## src/rtl/ro_window_counter.sv

```systemverilog
// Multi-channel ring-oscillator event counter over a programmable window.
// At window end all counts are latched and one response bit compares two selected channels.
module ro_window_counter #(
    parameter int NUM_CH    = 8,
    parameter int WIDTH     = 12,
    parameter int WIN_WIDTH = 16,
    parameter int SATURATE  = 1,
    localparam int SELW     = $clog2(NUM_CH)
) (
    input  logic                    clk,
    input  logic                    reset,
    input  logic                    start,
    input  logic                    abort,
    input  logic [WIN_WIDTH-1:0]    window_len,
    input  logic [SELW-1:0]         sel_a,
    input  logic [SELW-1:0]         sel_b,
    input  logic [NUM_CH-1:0]       ch_en,
    output logic                    busy,
    output logic                    done,
    output logic [NUM_CH*WIDTH-1:0] count_out,
    output logic [NUM_CH-1:0]       overflow,
    output logic                    resp_bit,
    output logic                    tie
);

    typedef enum logic [1:0] {
        S_IDLE  = 2'd0,
        S_COUNT = 2'd1,
        S_LATCH = 2'd2
    } state_t;

    state_t                       state_q, state_d;
    logic [NUM_CH-1:0][WIDTH-1:0] cnt_q, cnt_d;
    logic [NUM_CH-1:0][WIDTH-1:0] count_out_q, count_out_d;
    logic [NUM_CH-1:0]            ovf_q, ovf_d;
    logic [NUM_CH-1:0]            overflow_q, overflow_d;
    logic [WIN_WIDTH-1:0]         timer_q, timer_d;
    logic [SELW-1:0]              sel_a_q, sel_a_d;
    logic [SELW-1:0]              sel_b_q, sel_b_d;
    logic                         busy_q, busy_d;
    logic                         done_q, done_d;
    logic                         resp_q, resp_d;
    logic                         tie_q, tie_d;
    logic [WIDTH-1:0]             opa_s, opb_s;

    // Out-of-range selects (non-power-of-2 NUM_CH) read as a zero count.
    function automatic logic [WIDTH-1:0] pick_count(
        input logic [NUM_CH-1:0][WIDTH-1:0] c,
        input logic [SELW-1:0]              s
    );
        logic [WIDTH-1:0] v;
        v = {WIDTH{1'b0}};
        for (int i = 0; i < NUM_CH; i++) begin
            v = (s == SELW'(i)) ? c[i] : v;
        end
        return v;
    endfunction

    assign opa_s = pick_count(cnt_q, sel_a_q);
    assign opb_s = pick_count(cnt_q, sel_b_q);

    // Next-state computation for the measurement FSM and its datapath.
    always_comb begin
        state_d     = state_q;
        cnt_d       = cnt_q;
        ovf_d       = ovf_q;
        timer_d     = timer_q;
        sel_a_d     = sel_a_q;
        sel_b_d     = sel_b_q;
        count_out_d = count_out_q;
        overflow_d  = overflow_q;
        busy_d      = busy_q;
        done_d      = 1'b0;
        resp_d      = resp_q;
        tie_d       = tie_q;
        case (state_q)
            S_IDLE: begin
                if (start && (window_len != {WIN_WIDTH{1'b0}})) begin
                    cnt_d   = '0;
                    ovf_d   = {NUM_CH{1'b0}};
                    timer_d = window_len;
                    sel_a_d = sel_a;
                    sel_b_d = sel_b;
                    busy_d  = 1'b1;
                    state_d = S_COUNT;
                end else begin
                    state_d = S_IDLE;
                end
            end
            S_COUNT: begin
                if (abort) begin
                    busy_d  = 1'b0;
                    state_d = S_IDLE;
                end else begin
                    for (int i = 0; i < NUM_CH; i++) begin
                        if (ch_en[i]) begin
                            if (cnt_q[i] == {WIDTH{1'b1}}) begin
                                ovf_d[i] = 1'b1;
                                cnt_d[i] = (SATURATE != 0) ? cnt_q[i] : {WIDTH{1'b0}};
                            end else begin
                                cnt_d[i] = cnt_q[i] + WIDTH'(1);
                            end
                        end else begin
                            cnt_d[i] = cnt_q[i];
                        end
                    end
                    timer_d = timer_q - WIN_WIDTH'(1);
                    if (timer_q == WIN_WIDTH'(1)) begin
                        state_d = S_LATCH;
                    end else begin
                        state_d = S_COUNT;
                    end
                end
            end
            S_LATCH: begin
                // Abort wins over publishing, so the previous results stay visible.
                if (abort) begin
                    busy_d  = 1'b0;
                    state_d = S_IDLE;
                end else begin
                    count_out_d = cnt_q;
                    overflow_d  = ovf_q;
                    resp_d      = (opa_s > opb_s);
                    tie_d       = (opa_s == opb_s);
                    done_d      = 1'b1;
                    busy_d      = 1'b0;
                    state_d     = S_IDLE;
                end
            end
            default: begin
                busy_d  = 1'b0;
                state_d = S_IDLE;
            end
        endcase
    end

    // State and result registers with asynchronous clear.
    always_ff @(posedge clk or posedge reset) begin
        if (reset) begin
            state_q     <= S_IDLE;
            cnt_q       <= '0;
            ovf_q       <= {NUM_CH{1'b0}};
            timer_q     <= {WIN_WIDTH{1'b0}};
            sel_a_q     <= {SELW{1'b0}};
            sel_b_q     <= {SELW{1'b0}};
            count_out_q <= '0;
            overflow_q  <= {NUM_CH{1'b0}};
            busy_q      <= 1'b0;
            done_q      <= 1'b0;
            resp_q      <= 1'b0;
            tie_q       <= 1'b0;
        end else begin
            state_q     <= state_d;
            cnt_q       <= cnt_d;
            ovf_q       <= ovf_d;
            timer_q     <= timer_d;
            sel_a_q     <= sel_a_d;
            sel_b_q     <= sel_b_d;
            count_out_q <= count_out_d;
            overflow_q  <= overflow_d;
            busy_q      <= busy_d;
            done_q      <= done_d;
            resp_q      <= resp_d;
            tie_q       <= tie_d;
        end
    end

    assign busy      = busy_q;
    assign done      = done_q;
    assign count_out = count_out_q;
    assign overflow  = overflow_q;
    assign resp_bit  = resp_q;
    assign tie       = tie_q;

endmodule

```

## config.mk

```make
export PLATFORM = ihp-sg13g2
export DESIGN_NAME = ro_window_counter
export DESIGN_NICKNAME = d
export VERILOG_FILES = /design/src/rtl/ro_window_counter.sv
export SDC_FILE = /design/constraint.sdc
export NUM_CORES = 1
export LEC_CHECK = 0
export BUFFER_PORTS_ARGS = -buffer_cell sg13g2_buf_2
export CORE_ASPECT_RATIO = 1.25
export CORE_UTILIZATION = 61
export CTS_BUF_LIST = sg13g2_buf_16
export DETAILED_ROUTE_END_ITERATION = 10
export GPL_ROUTABILITY_DRIVEN = 1
export PLACE_DENSITY = 0.84
export SYNTH_ARGS = -nofsm -noshare
export SYNTH_HDL_FRONTEND = slang
export SYNTH_SLANG_ARGS = --single-unit
```

## constraint.sdc

```tcl
create_clock -name clk -period 10.75 [get_ports clk]
set_input_delay 0 -clock clk [delete_from_list [all_inputs] [get_ports clk]]
set_output_delay 0 -clock clk [all_outputs]
set_load 0.005 [all_outputs]
```

==> summary.txt, run 1 <==
Pwr
  – Power Dens Cells: 92.29 nW/um^2
  – Switching Power: 0.4680 mW
  – Sequential Power Share: 54.1%
  – Lkg Pwr: 916.0 nW
  – Clock power frac: 33.4%
  – Peak VDD IR: 1.348 mV
  – Gate power share: around an eighth
  – Internal power: 1.963 mW
  – Switching Fraction: 19.25%

Global routing
  – Global-route wire length before repair: 72,360 microns
  – Global Route Usage Sum: 11.63%
  – Initial antenna violation count: 0
  – Largest net degree at the start of global routing: 9
  – Vias in the first global route: 9,947
  – Grt total ovfl: 0

Timing
  – Final count of negative-setup-slack endpoints: 0
  – Fmax: 0.4229 GHz
  – Worst slew pin tran: 0.5503 ns
  – Slew margin rel.: approximately four fifths
  – Pins over their fanout limit: 0
  – Period utilization: a little over a fifth
  – Hold Vio Cnt, Final: 0
  – Worst hold margin: 0.03061 ns
  – RSZ-0062 raised after global routing: no
  – Final WS setup: between 8 and 9 ns
  – Setup TNS: 0 ns
  – Clock Skew: 0.004012 ns
  – Max-slew violations: 0
  – Min cycle time layout: around 2.4 ns

Detailed routing
  – Routed wire per std cell: 32.76 microns
  – Antenna-violating nets left: 0
  – Drt drc: 0
  – Drt total wl: 47,660 microns
  – DR vias/cell: 7.057
  – TritonRoute pass-1 iters: 5
  – Initial DRC Count: 917
  – Vias: 10,270
  – Wire length on Metal3: ~21,000 microns
  – Metal2 Wirelength: between 20,000 and 25,000 microns
  – Routed wl Metal4: between 3000 and 4000 microns

Clock network
  – CTS root buffer: buf_16
  – CTS H-tree depth: 3
  – Post-cts resize count: 0
  – CTS tree: built
  – CTS Sinks: 236
  – Total CTS buffers: 39
  – Deepest clock path buffer count: 3
  – Worst-path clk slew: 0.02 ns
  – Clock Latency Late Sink: 0.26 ns

Synth
  – Post-synth top cells: dfrbpq_1, mux2_1, o21ai_1
  – Flops & latches, synth: 236
  – Syn_nets: ~1,300
  – Cell variety after synth: 37
  – Post-synth top flop: dfrbpq_1
  – Synth area leaders: dfrbpq_1, mux2_1, o21ai_1
  – Seq/Total Area, Yosys: 49.06%
  – Most common cell in the netlist: dfrbpq_1
  – Cells after Synth: around 1,300
  – Area leader, netlist: dfrbpq_1
  – Mapped cell area: 23,570 sq um
  – Synthesis Warnings: 1
  – Share of the synthesized area in the top cell type: 49.06%
  – Syn Area/Cell: 18.38 sq um

Layout
  – Share of cells above drive strength 1: 14.71%
  – Final #Nets: ~1,500
  – Layout Utilization: 69.79%
  – Antenna Cells: 0
  – Fill cells: around 1,600
  – Area Growth Syn to Fin: 11.79%
  – Finished Layout Cells: 1,455

Die
  – Die Area: 53,700 sq um
  – I/O pin count: 142
  – # rows: 57
  – Tap Cells: 0
  – Core Region: 37,750 sq um
  – Die W: around 210 microns
  – Die Ht: 254.8 microns
  – Starting Density: 62.43%

Worst setup path
  – Delay-heaviest family, CP: buffers and inverters
  – Worst path bufs/invs: 3
  – RR Startpoint: sel_a_q[0]
  – CP most frequent cell: buf_1
  – WP depth: 11
  – Critical Path Start Type: flip-flop
  – CP Capture Type: flip-flop
  – R2r setup slk: 8.39 ns
  – CP Launch Point: sel_a_q[0]
  – Type of the worst setup path: reg -> reg
  – Cell Chain, Critical Path: buf_1 > buf_1 > buf_1 > mux4_1 > and2_1 > a21oi_1 > nor3_1 > or4_1 > nor4_1 > a21oi_1 > a221oi_1
  – Worst Path Max Fanout: 8
  – Last element of the critical path: resp_bit
  – Critical Path RT: between 10 and 15 ns
  – Reg2reg path depth: 11
  – WP data arrival: 2.48 ns
  – Crit Reg-Reg Endpoint: resp_bit
  – CP max stage delay: 0.32 ns
  – Slowest cell on crit path: dfrbpq_1

Placement
  – Dpl hpwl: approximately 37,000 microns
  – IO buf count: 141
  – GP Congestion: 0.5837
  – Pre-CTS WS: 8.446 ns
  – Placed Cells: 1,389

Outcome
  – Run status: finished clean

Run
  – Max cap viols: 0

Min path
  – HP Class: in -> reg
## sequential cells by signal (all words and copies together) (netlist names)
name and count:
cnt_q 96, count_out 96, timer_q 16, overflow 8
ovf_q 8, sel_a_q 3, sel_b_q 3, state_q 2
busy 1, done 1, resp_bit 1, tie 1
## kinds of logic (layout without fill, tap and decap cells)
group | Yosys count | after routing | synth area share [%]
buffers and inverters | 196 | 369 | 7.899
muxes | 171 | 171 | 15.37
and+or+nand+nor | 401 | 401 | 15.38
AOI/OAI and AO/OA | 242 | 242 | 10.07
xor gates and xnor gates | 36 | 36 | 2.217
DFF | 236 | 236 | 49.06
## power groups by stage
stage	clock, mW	combinational (mW)	sequential [mW]
after floorplan	0	0.273	1.31
after global placement	0	0.281	1.32
after detailed placement	0	0.288	1.32
after CTS	0.815	0.297	1.31
after global routing	0.844	0.324	1.32
final	0.813	0.303	1.32
## area by class of cell
type                       count  area (sq um)  share of cell area, %
clock buffer                  41          1860                  7.059
sequential                   236         11560                  43.88
inverter                      43         234.1                 0.8884
clock inverter                 1         10.89                0.04132
timing repair buffer         284          2535                  9.621
multi-input combinational    850         10140                  38.51
## per-layer routing
layer	global-route usage [%]	vias up	share of wire [%]
Metal1	-	5003	-
Metal2	29.51	4705	49
Metal3	17.33	556	43
Metal4	1.162	4	8.1
Metal5	0	-	0.036
## metrics by stage
step / power (mW) / instance area [sq um]
2_1_floorplan: 1.579 / 23570
3_3_place_gp: 1.602 / 24080
3_5_place_dp: 1.612 / 24080
4_1_cts: 2.427 / 26350
5_1_grt: 2.490 / 26350
6_report: 2.431 / 26350
## how the worst min path moves through the flow
| stage | slack [ns] | endpoint | depth (start not counted) | from |
|---|---|---|---|---|
| 6_report | 0.03 | timer_q[2] | 3 | window_len[2] |
| 5_1_grt | 0.01 | timer_q[2] | 3 | window_len[2] |
| 4_1_cts | 0.0002 | timer_q[6] | 4 | window_len[6] |
| 3_5_place_dp | 0.17 | state_q[1] | 2 | abort |
| 3_3_place_gp | 0.17 | state_q[1] | 2 | abort |
| 2_1_floorplan | 0.06 | state_q[1] | 1 | abort |
## placed cells by master, fill, tap and decap left out, types with 3 or more instances in the layout
cell type      netlist  layout
a21o_1              14      14
a21oi_1             56      56
a221oi_1            16      16
a22oi_1             20      20
and2_1              27      27
and3_1               6       6
and3_2               5       5
and4_1              10      10
buf_1               89     119
buf_16               0      41
buf_2               22     141
dfrbpq_1           236     236
dlygate4sd3_1        0      24
inv_1               43      43
mux2_1             145     145
mux4_1              26      26
nand2_1             76      76
nand2_2              3       3
nand2b_1            21      21
nand3_1             38      38
nand3b_1             9       9
nand4_1             16      16
nor2_1             103     103
nor2_2              11      11
nor2b_1             18      18
nor3_1              26      26
nor3_2               4       4
nor4_1              13      13
nor4_2               5       5
o21ai_1            135     135
or2_1                7       7
xnor2_1             29      29
xor2_1               7       7
## worst min-delay path, cell delays in order
cell and delay, ns:
buf_2 0.07, o21ai_1 0.10, a22oi_1 0.07
## repair_timing
action / 4_1_cts / 5_1_grt
hold endpoints to repair: 26 / 0
setup buffers: 0 / 0
hold buffers: 24 / 0
Power figures use the tool's default switching activity.
==> run 2: changes to the inputs <==
Settings changed: CORE_UTILIZATION 61 to 54, PLACE_DENSITY 0.84 to 0.79.
Clock period 10.75 ns to 2 ns, I/O delays scaled along.
==> summary.txt, run 2 (synthesized netlist as in run 1, its figures left out) <==
Timing
  – Slew margin rel.: 83.43% (+5.4 points)
  – Hold Vio Cnt, Final: 0 (unchanged)
  – Worst hold margin: 0.03433 ns (+0.003721 ns)
  – Final WS setup: 0.1270 ns (-8.259 ns)
  – RSZ-0062 raised after global routing: no
  – Worst slew pin tran: 0.4155 ns (-0.1348 ns)
  – Fmax: 0.5339 GHz (+26%)
  – Setup TNS: 0 ns (unchanged)
  – Final count of negative-setup-slack endpoints: 0 (unchanged)
  – Pins over their fanout limit: 0 (unchanged)
  – Clock Skew: 0.005327 ns (+0.001314 ns)
  – Period utilization: 93.65% (+72 points)
  – Max-slew violations: 0 (unchanged)
  – Min cycle time layout: 1.873 ns (-0.4914 ns)

Detailed routing
  – Drt total wl: 49,280 microns (+3.4%)
  – Routed wire per std cell: 32.68 microns (-0.24%)
  – TritonRoute pass-1 iters: 5 (unchanged)
  – Antenna-violating nets left: 0 (unchanged)
  – Initial DRC Count: 780 (-15%)
  – DR vias/cell: 6.890 (-2.4%)
  – Vias: 10,390 (+1.2%)
  – Drt drc: 0 (unchanged)

Outcome
  – Run status: finished clean

Layout
  – Most frequent cells in the layout: dfrbpq_1, buf_2, buf_1
  – Share of cells above drive strength 1: 15.38% (+0.68 points)
  – Layout Utilization: 62.50% (-7.3 points)
  – Area Growth Syn to Fin: 13.88%
  – Finished Layout Cells: 1,508 (+3.6%)
  – Final #Nets: 1,541 (+3.6%)
  – Design Area, Final: 26,840 sq um (+1.9%)
  – Antenna Cells: 0 (unchanged)
  – Most common cell after layout, fill and taps aside: dfrbpq_1

Clock network
  – Clock Latency Late Sink: 0.26 ns (about the same)
  – Postcts setup bufs: 0 (unchanged)
  – Post-cts resize count: 0 (unchanged)
  – CTS tree: built
  – Worst-path clk slew: 0.02 ns (about the same)
  – CTS Sinks: 236 (unchanged)
  – Total CTS buffers: 39 (unchanged)
  – Deepest clock path buffer count: 3 (unchanged)
  – CTS root buffer: buf_16
  – CTS H-tree depth: 3 (unchanged)

Pwr
  – Final total power: 13.14 mW (+440%)
  – Lkg Pwr: 1193 nW (+30%)
  – Peak VDD IR: 5.949 mV (+340%)
  – Power Dens Cells: 489.4 nW/um^2 (+430%)

Global routing
  – Metal4 Resource Use GR: 1.298% (+0.14 points)
  – Largest net degree at the start of global routing: 9 (unchanged)
  – Grt total ovfl: 0 (unchanged)
  – Metal3 GRT Util: 16.06% (-1.3 points)
  – Global Route Usage Sum: 10.82% (-0.81 points)
  – Metal2 usage: 27.03% (-2.5 points)
  – Most Crowded Layer GR: Metal2
  – Vias in the first global route: 10,220 (+2.7%)
  – Global-route wire length before repair: 74,800 microns (+3.4%)
  – Initial antenna violation count: 0 (unchanged)

Die
  – Die W: 221.9 microns (+5.2%)
  – Tap Cells: 0 (unchanged)
  – Core Region: 42,940 sq um (+14%)
  – # rows: 61 (+7.0%)
  – I/O pin count: 142 (unchanged)
  – Die Area: 59,580 sq um (+11%)
  – Die Ht: 268.6 microns (+5.4%)
  – Starting Density: 54.88% (-7.6 points)

Placement
  – Pre-CTS WS: 0.1838 ns (-8.262 ns)
  – GP Congestion: 0.5378 (-7.9%)
  – Dpl hpwl: 39,000 microns (+6.3%)
  – Placed Cells: 1,440 (+3.7%)
  – IO buf count: 141 (unchanged)
  – Placed cell areas: 24,540 sq um (+1.9%)

Worst setup path
  – WP data arrival: 1.99 ns (-0.49 ns)
  – CP most frequent cell: a221oi_1
  – Critical Path RT: 2.11 ns (-8.76 ns)
  – CP max stage delay: 0.27 ns (-0.05 ns)
  – Critical Path Start Type: flip-flop
  – CP Capture Type: flip-flop
  – Slowest cell on crit path: nor4_1
  – Cell Chain, Critical Path: buf_1 > mux2_1 > a221oi_1 > o21ai_1 > nand2b_1 > nand4_1 > nor4_1 > a21oi_1 > a221oi_1
  – Worst Path Max Fanout: 8 (unchanged)
  – Type of the worst setup path: reg -> reg

Min path
  – HP Class: in -> reg

Run
  – Max cap viols: 0 (unchanged)
## run 2: what timing repair did
action | 4_1_cts | 5_1_grt
setup endpoints to repair | 0 | 0
hold endpoints to repair | 29 | 0
hold buffers | 26 | 0
## run 2: final cells by class
| class | count | area, sq um |
|---|---|---|
| Clock inverter | 1 | 10.89 |
| Multi-Input combinational cell | 850 | 10140 |
| Fill cell | 2082 | 16100 |
| Sequential cell | 236 | 11560 |
| Inverter | 43 | 239.5 |
| Timing Repair Buffer | 337 | 3023 |
| Clock buffer | 41 | 1860 |
## run 2: worst paths after layout
check                      startpoint         end  slack (ns)  cells past startpoint
hold reg to reg            timer_q[9]  timer_q[9]        0.29                      2
hold / removal               ch_en[0]   cnt_q[11]        0.03                      4
setup reg to reg           sel_b_q[1]    resp_bit        0.13                      9
max in group asynchronous       reset   cnt_q[35]        0.91                      6
min in group asynchronous       reset   cnt_q[19]        0.35                      3
setup / recovery           sel_b_q[1]    resp_bit        0.13                      9
## run 2: power by group
| part | internal, mW | switching [mW] |
|---|---|---|
| Sequential | 6.80 | 0.217 |
| Combinational | 0.803 | 0.942 |
| Clock | 2.99 | 1.38 |
| Total | 10.6 | 2.54 |
## run 2: metal layers
| metal | share of wire, % | wire [microns] | vias up |
|---|---|---|---|
| Metal1 | - | - | 5123 |
| Metal2 | 50 | 24740 | 4773 |
| Metal3 | 42 | 20530 | 476 |
| Metal4 | 7.9 | 3897 | 18 |
| Metal5 | 0.23 | 112 | - |
## run 2: critical path: cells and delay by family (launching register included)
family / cells / cell delay (ns)
compound gates: 4 / 0.52
buf+inv: 1 / 0.25
flops: 1 / 0.26
mux: 1 / 0.21
simple gates: 3 / 0.49
==> run 3: changes to the inputs <==
Settings changed: CORE_UTILIZATION 54 to 45, PLACE_DENSITY 0.79 to 0.67, REMOVE_ABC_BUFFERS from default to 1, SLEW_MARGIN from default to 30.
==> summary.txt, run 3 (synthesized netlist as in run 1, its figures left out) <==
Detailed routing
  – Drt total wl: 49,500 microns (+0.44%)
  – TritonRoute pass-1 iters: 5 (unchanged)
  – Vias: 10,160 (-2.2%)
  – Antenna-violating nets left: 0 (unchanged)
  – DR vias/cell: 6.767 (-1.8%)
  – Initial DRC Count: 742 (-4.9%)
  – Metal2 Wirelength: 25,300 microns (+2.3%)
  – Wire length on Metal3: 21,880 microns (+6.6%)
  – Routed wire per std cell: 32.95 microns (+0.85%)
  – Routed wl Metal4: 2313 microns (-41%)
  – Drt drc: 0 (unchanged)

Layout
  – Finished Layout Cells: 1,502 (-0.40%)
  – Area Growth Syn to Fin: 13.95% (about the same)
  – Layout Utilization: 51.98% (-11 points)
  – Final #Nets: 1,535 (-0.39%)
  – Most common cell after layout, fill and taps aside: dfrbpq_1
  – Share of cells above drive strength 1: 15.85% (+0.46 points)
  – Most frequent cells in the layout: dfrbpq_1, buf_2, mux2_1
  – Antenna Cells: 0 (unchanged)

Die
  – I/O pin count: 142 (unchanged)
  – Core Region: 51,670 sq um (+20%)
  – Die Ht: 290.9 microns (+8.3%)
  – Die W: 239.7 microns (+8.0%)
  – Die Area: 69,720 sq um (+17%)
  – Starting Density: 45.62% (-9.3 points)
  – Tap Cells: 0 (unchanged)
  – # rows: 67 (+9.8%)

Global routing
  – Grt total ovfl: 0 (unchanged)
  – Initial antenna violation count: 0 (unchanged)
  – Largest net degree at the start of global routing: 9 (unchanged)
  – Global-route wire length before repair: 74,180 microns (-0.83%)
  – Vias in the first global route: 9,986 (-2.2%)
  – Global Route Usage Sum: 9.254% (-1.6 points)

Worst setup path
  – CP max stage delay: 0.28 ns (about the same)
  – Critical Path RT: 2.12 ns (about the same)
  – WP data arrival: 1.97 ns (-0.02 ns)
  – Worst path bufs/invs: 2 (+1)
  – Worst Path Max Fanout: 8 (unchanged)
  – CP Capture Type: flip-flop
  – Critical Path Start Type: flip-flop
  – Delay-heaviest family, CP: simple AND/OR/NAND/NOR gates
  – Type of the worst setup path: reg -> reg
  – Slowest cell on crit path: dfrbpq_1
  – Cell Chain, Critical Path: buf_8 > buf_1 > mux4_1 > mux2_1 > nor2b_1 > nor3_1 > nand3b_1 > nor4_1 > a21oi_1 > a221oi_1

Placement
  – IO buf count: 141 (unchanged)
  – Dpl hpwl: 39,040 microns (about the same)
  – Placed Cells: 1,434 (-0.42%)
  – GP Congestion: 0.5156 (-4.1%)

Timing
  – Final count of negative-setup-slack endpoints: 0 (unchanged)
  – Fmax: 0.5387 GHz (+0.90%)
  – Hold Vio Cnt, Final: 0 (unchanged)
  – Period utilization: 92.81% (-0.84 points)
  – Slew margin rel.: 77.99% (-5.4 points)
  – Clock Skew: 0.006004 ns (+0.0006771 ns)
  – Max-slew violations: 0 (unchanged)
  – RSZ-0062 raised after global routing: no
  – Pins over their fanout limit: 0 (unchanged)
  – Worst slew pin tran: 0.5519 ns (+0.1364 ns)
  – Min cycle time layout: 1.856 ns (-0.01673 ns)

Clock network
  – Total CTS buffers: 39 (unchanged)
  – CTS root buffer: buf_16
  – Worst-path clk slew: 0.03 ns (about the same)
  – CTS tree: built
  – Postcts setup bufs: 0 (unchanged)
  – Clock Latency Late Sink: 0.26 ns (about the same)
  – Deepest clock path buffer count: 3 (unchanged)
  – CTS H-tree depth: 3 (unchanged)
  – CTS Sinks: 236 (unchanged)

Pwr
  – Peak VDD IR: 9.882 mV (+66%)
  – Lkg Pwr: 1733 nW (+45%)
  – Power Dens Cells: 491.2 nW/um^2 (+0.37%)

Min path
  – HP Class: in -> reg

Outcome
  – Run status: finished clean

Run
  – Max cap viols: 0 (unchanged)
-- run 3: cell types whose count changed in the layout (fill, tap and decap cells not counted), sizes merged --
cell	previous run	this run
buf	352	346
-- run 3: metrics by stage --
step	cell area, sq um	hold slack [ns]	power (mW)	setup TNS [ns]	worst slack, ns
3_3_place_gp	24560	0.1592	8.738	0	0.2121
2_1_floorplan	21940	0.05872	8.261	-671.30	-2.199
3_5_place_dp	24560	0.1704	8.769	0	0.1876
4_1_cts	26850	0.003340	13.20	0	0.1711
5_1_grt	26850	0.009925	13.56	0	0.002224
6_report	26850	0.03102	13.19	0	0.1438
-- run 3: what timing repair did --
item | CTS | global route
endpoints found under the hold margin | 28 | 0
gates resized for setup | 0 | 0
hold buffers | 26 | 0
-- run 3: path summary, 6_finish.rpt --
kind                            slack (ns)        from  depth (start not counted)           end
max in group asynchronous             1.13       reset                          5  count_out[9]
min in group asynchronous             0.15       reset                          2    timer_q[9]
worst max-delay path                  0.14  sel_b_q[1]                         10      resp_bit
worst min-delay path                  0.03    ch_en[0]                          4     cnt_q[11]
worst min register to register        0.29  timer_q[9]                          2    timer_q[9]
worst max register to register        0.14  sel_b_q[1]                         10      resp_bit
-- run 3: final cells by class --
type / count / area [sq um]
fillers: 2779 / 24810
flip-flops and latches: 236 / 11560
multi-input cells: 850 / 10140
repair buffers: 331 / 3045
clock buffers: 41 / 1860
inverters: 43 / 234.1
clock inverters: 1 / 10.89
-- run 3: where the power goes --
| part | internal, mW | switching, mW | total (mW) |
|---|---|---|---|
| sequential | 6.80 | 0.214 | 7.02 |
| combinational | 0.821 | 0.936 | 1.76 |
| clock | 2.99 | 1.43 | 4.42 |
-- run 3: layer usage --
metal	GRT usage (%)	share of wire, %
Metal5	0	0.012
Metal4	0.1817	4.7
Metal3	14.27	44
Metal2	23.55	51
-- run 3: worst reg2reg max path: cells and delay by family, from the launching register on --
family | cells | stage delay, ns
buffers and inverters | 2 | 0.28
multiplexers | 2 | 0.38
AND/OR/NAND/NOR | 4 | 0.52
flip-flops | 1 | 0.28
AO/OA/AOI/OAI | 2 | 0.24
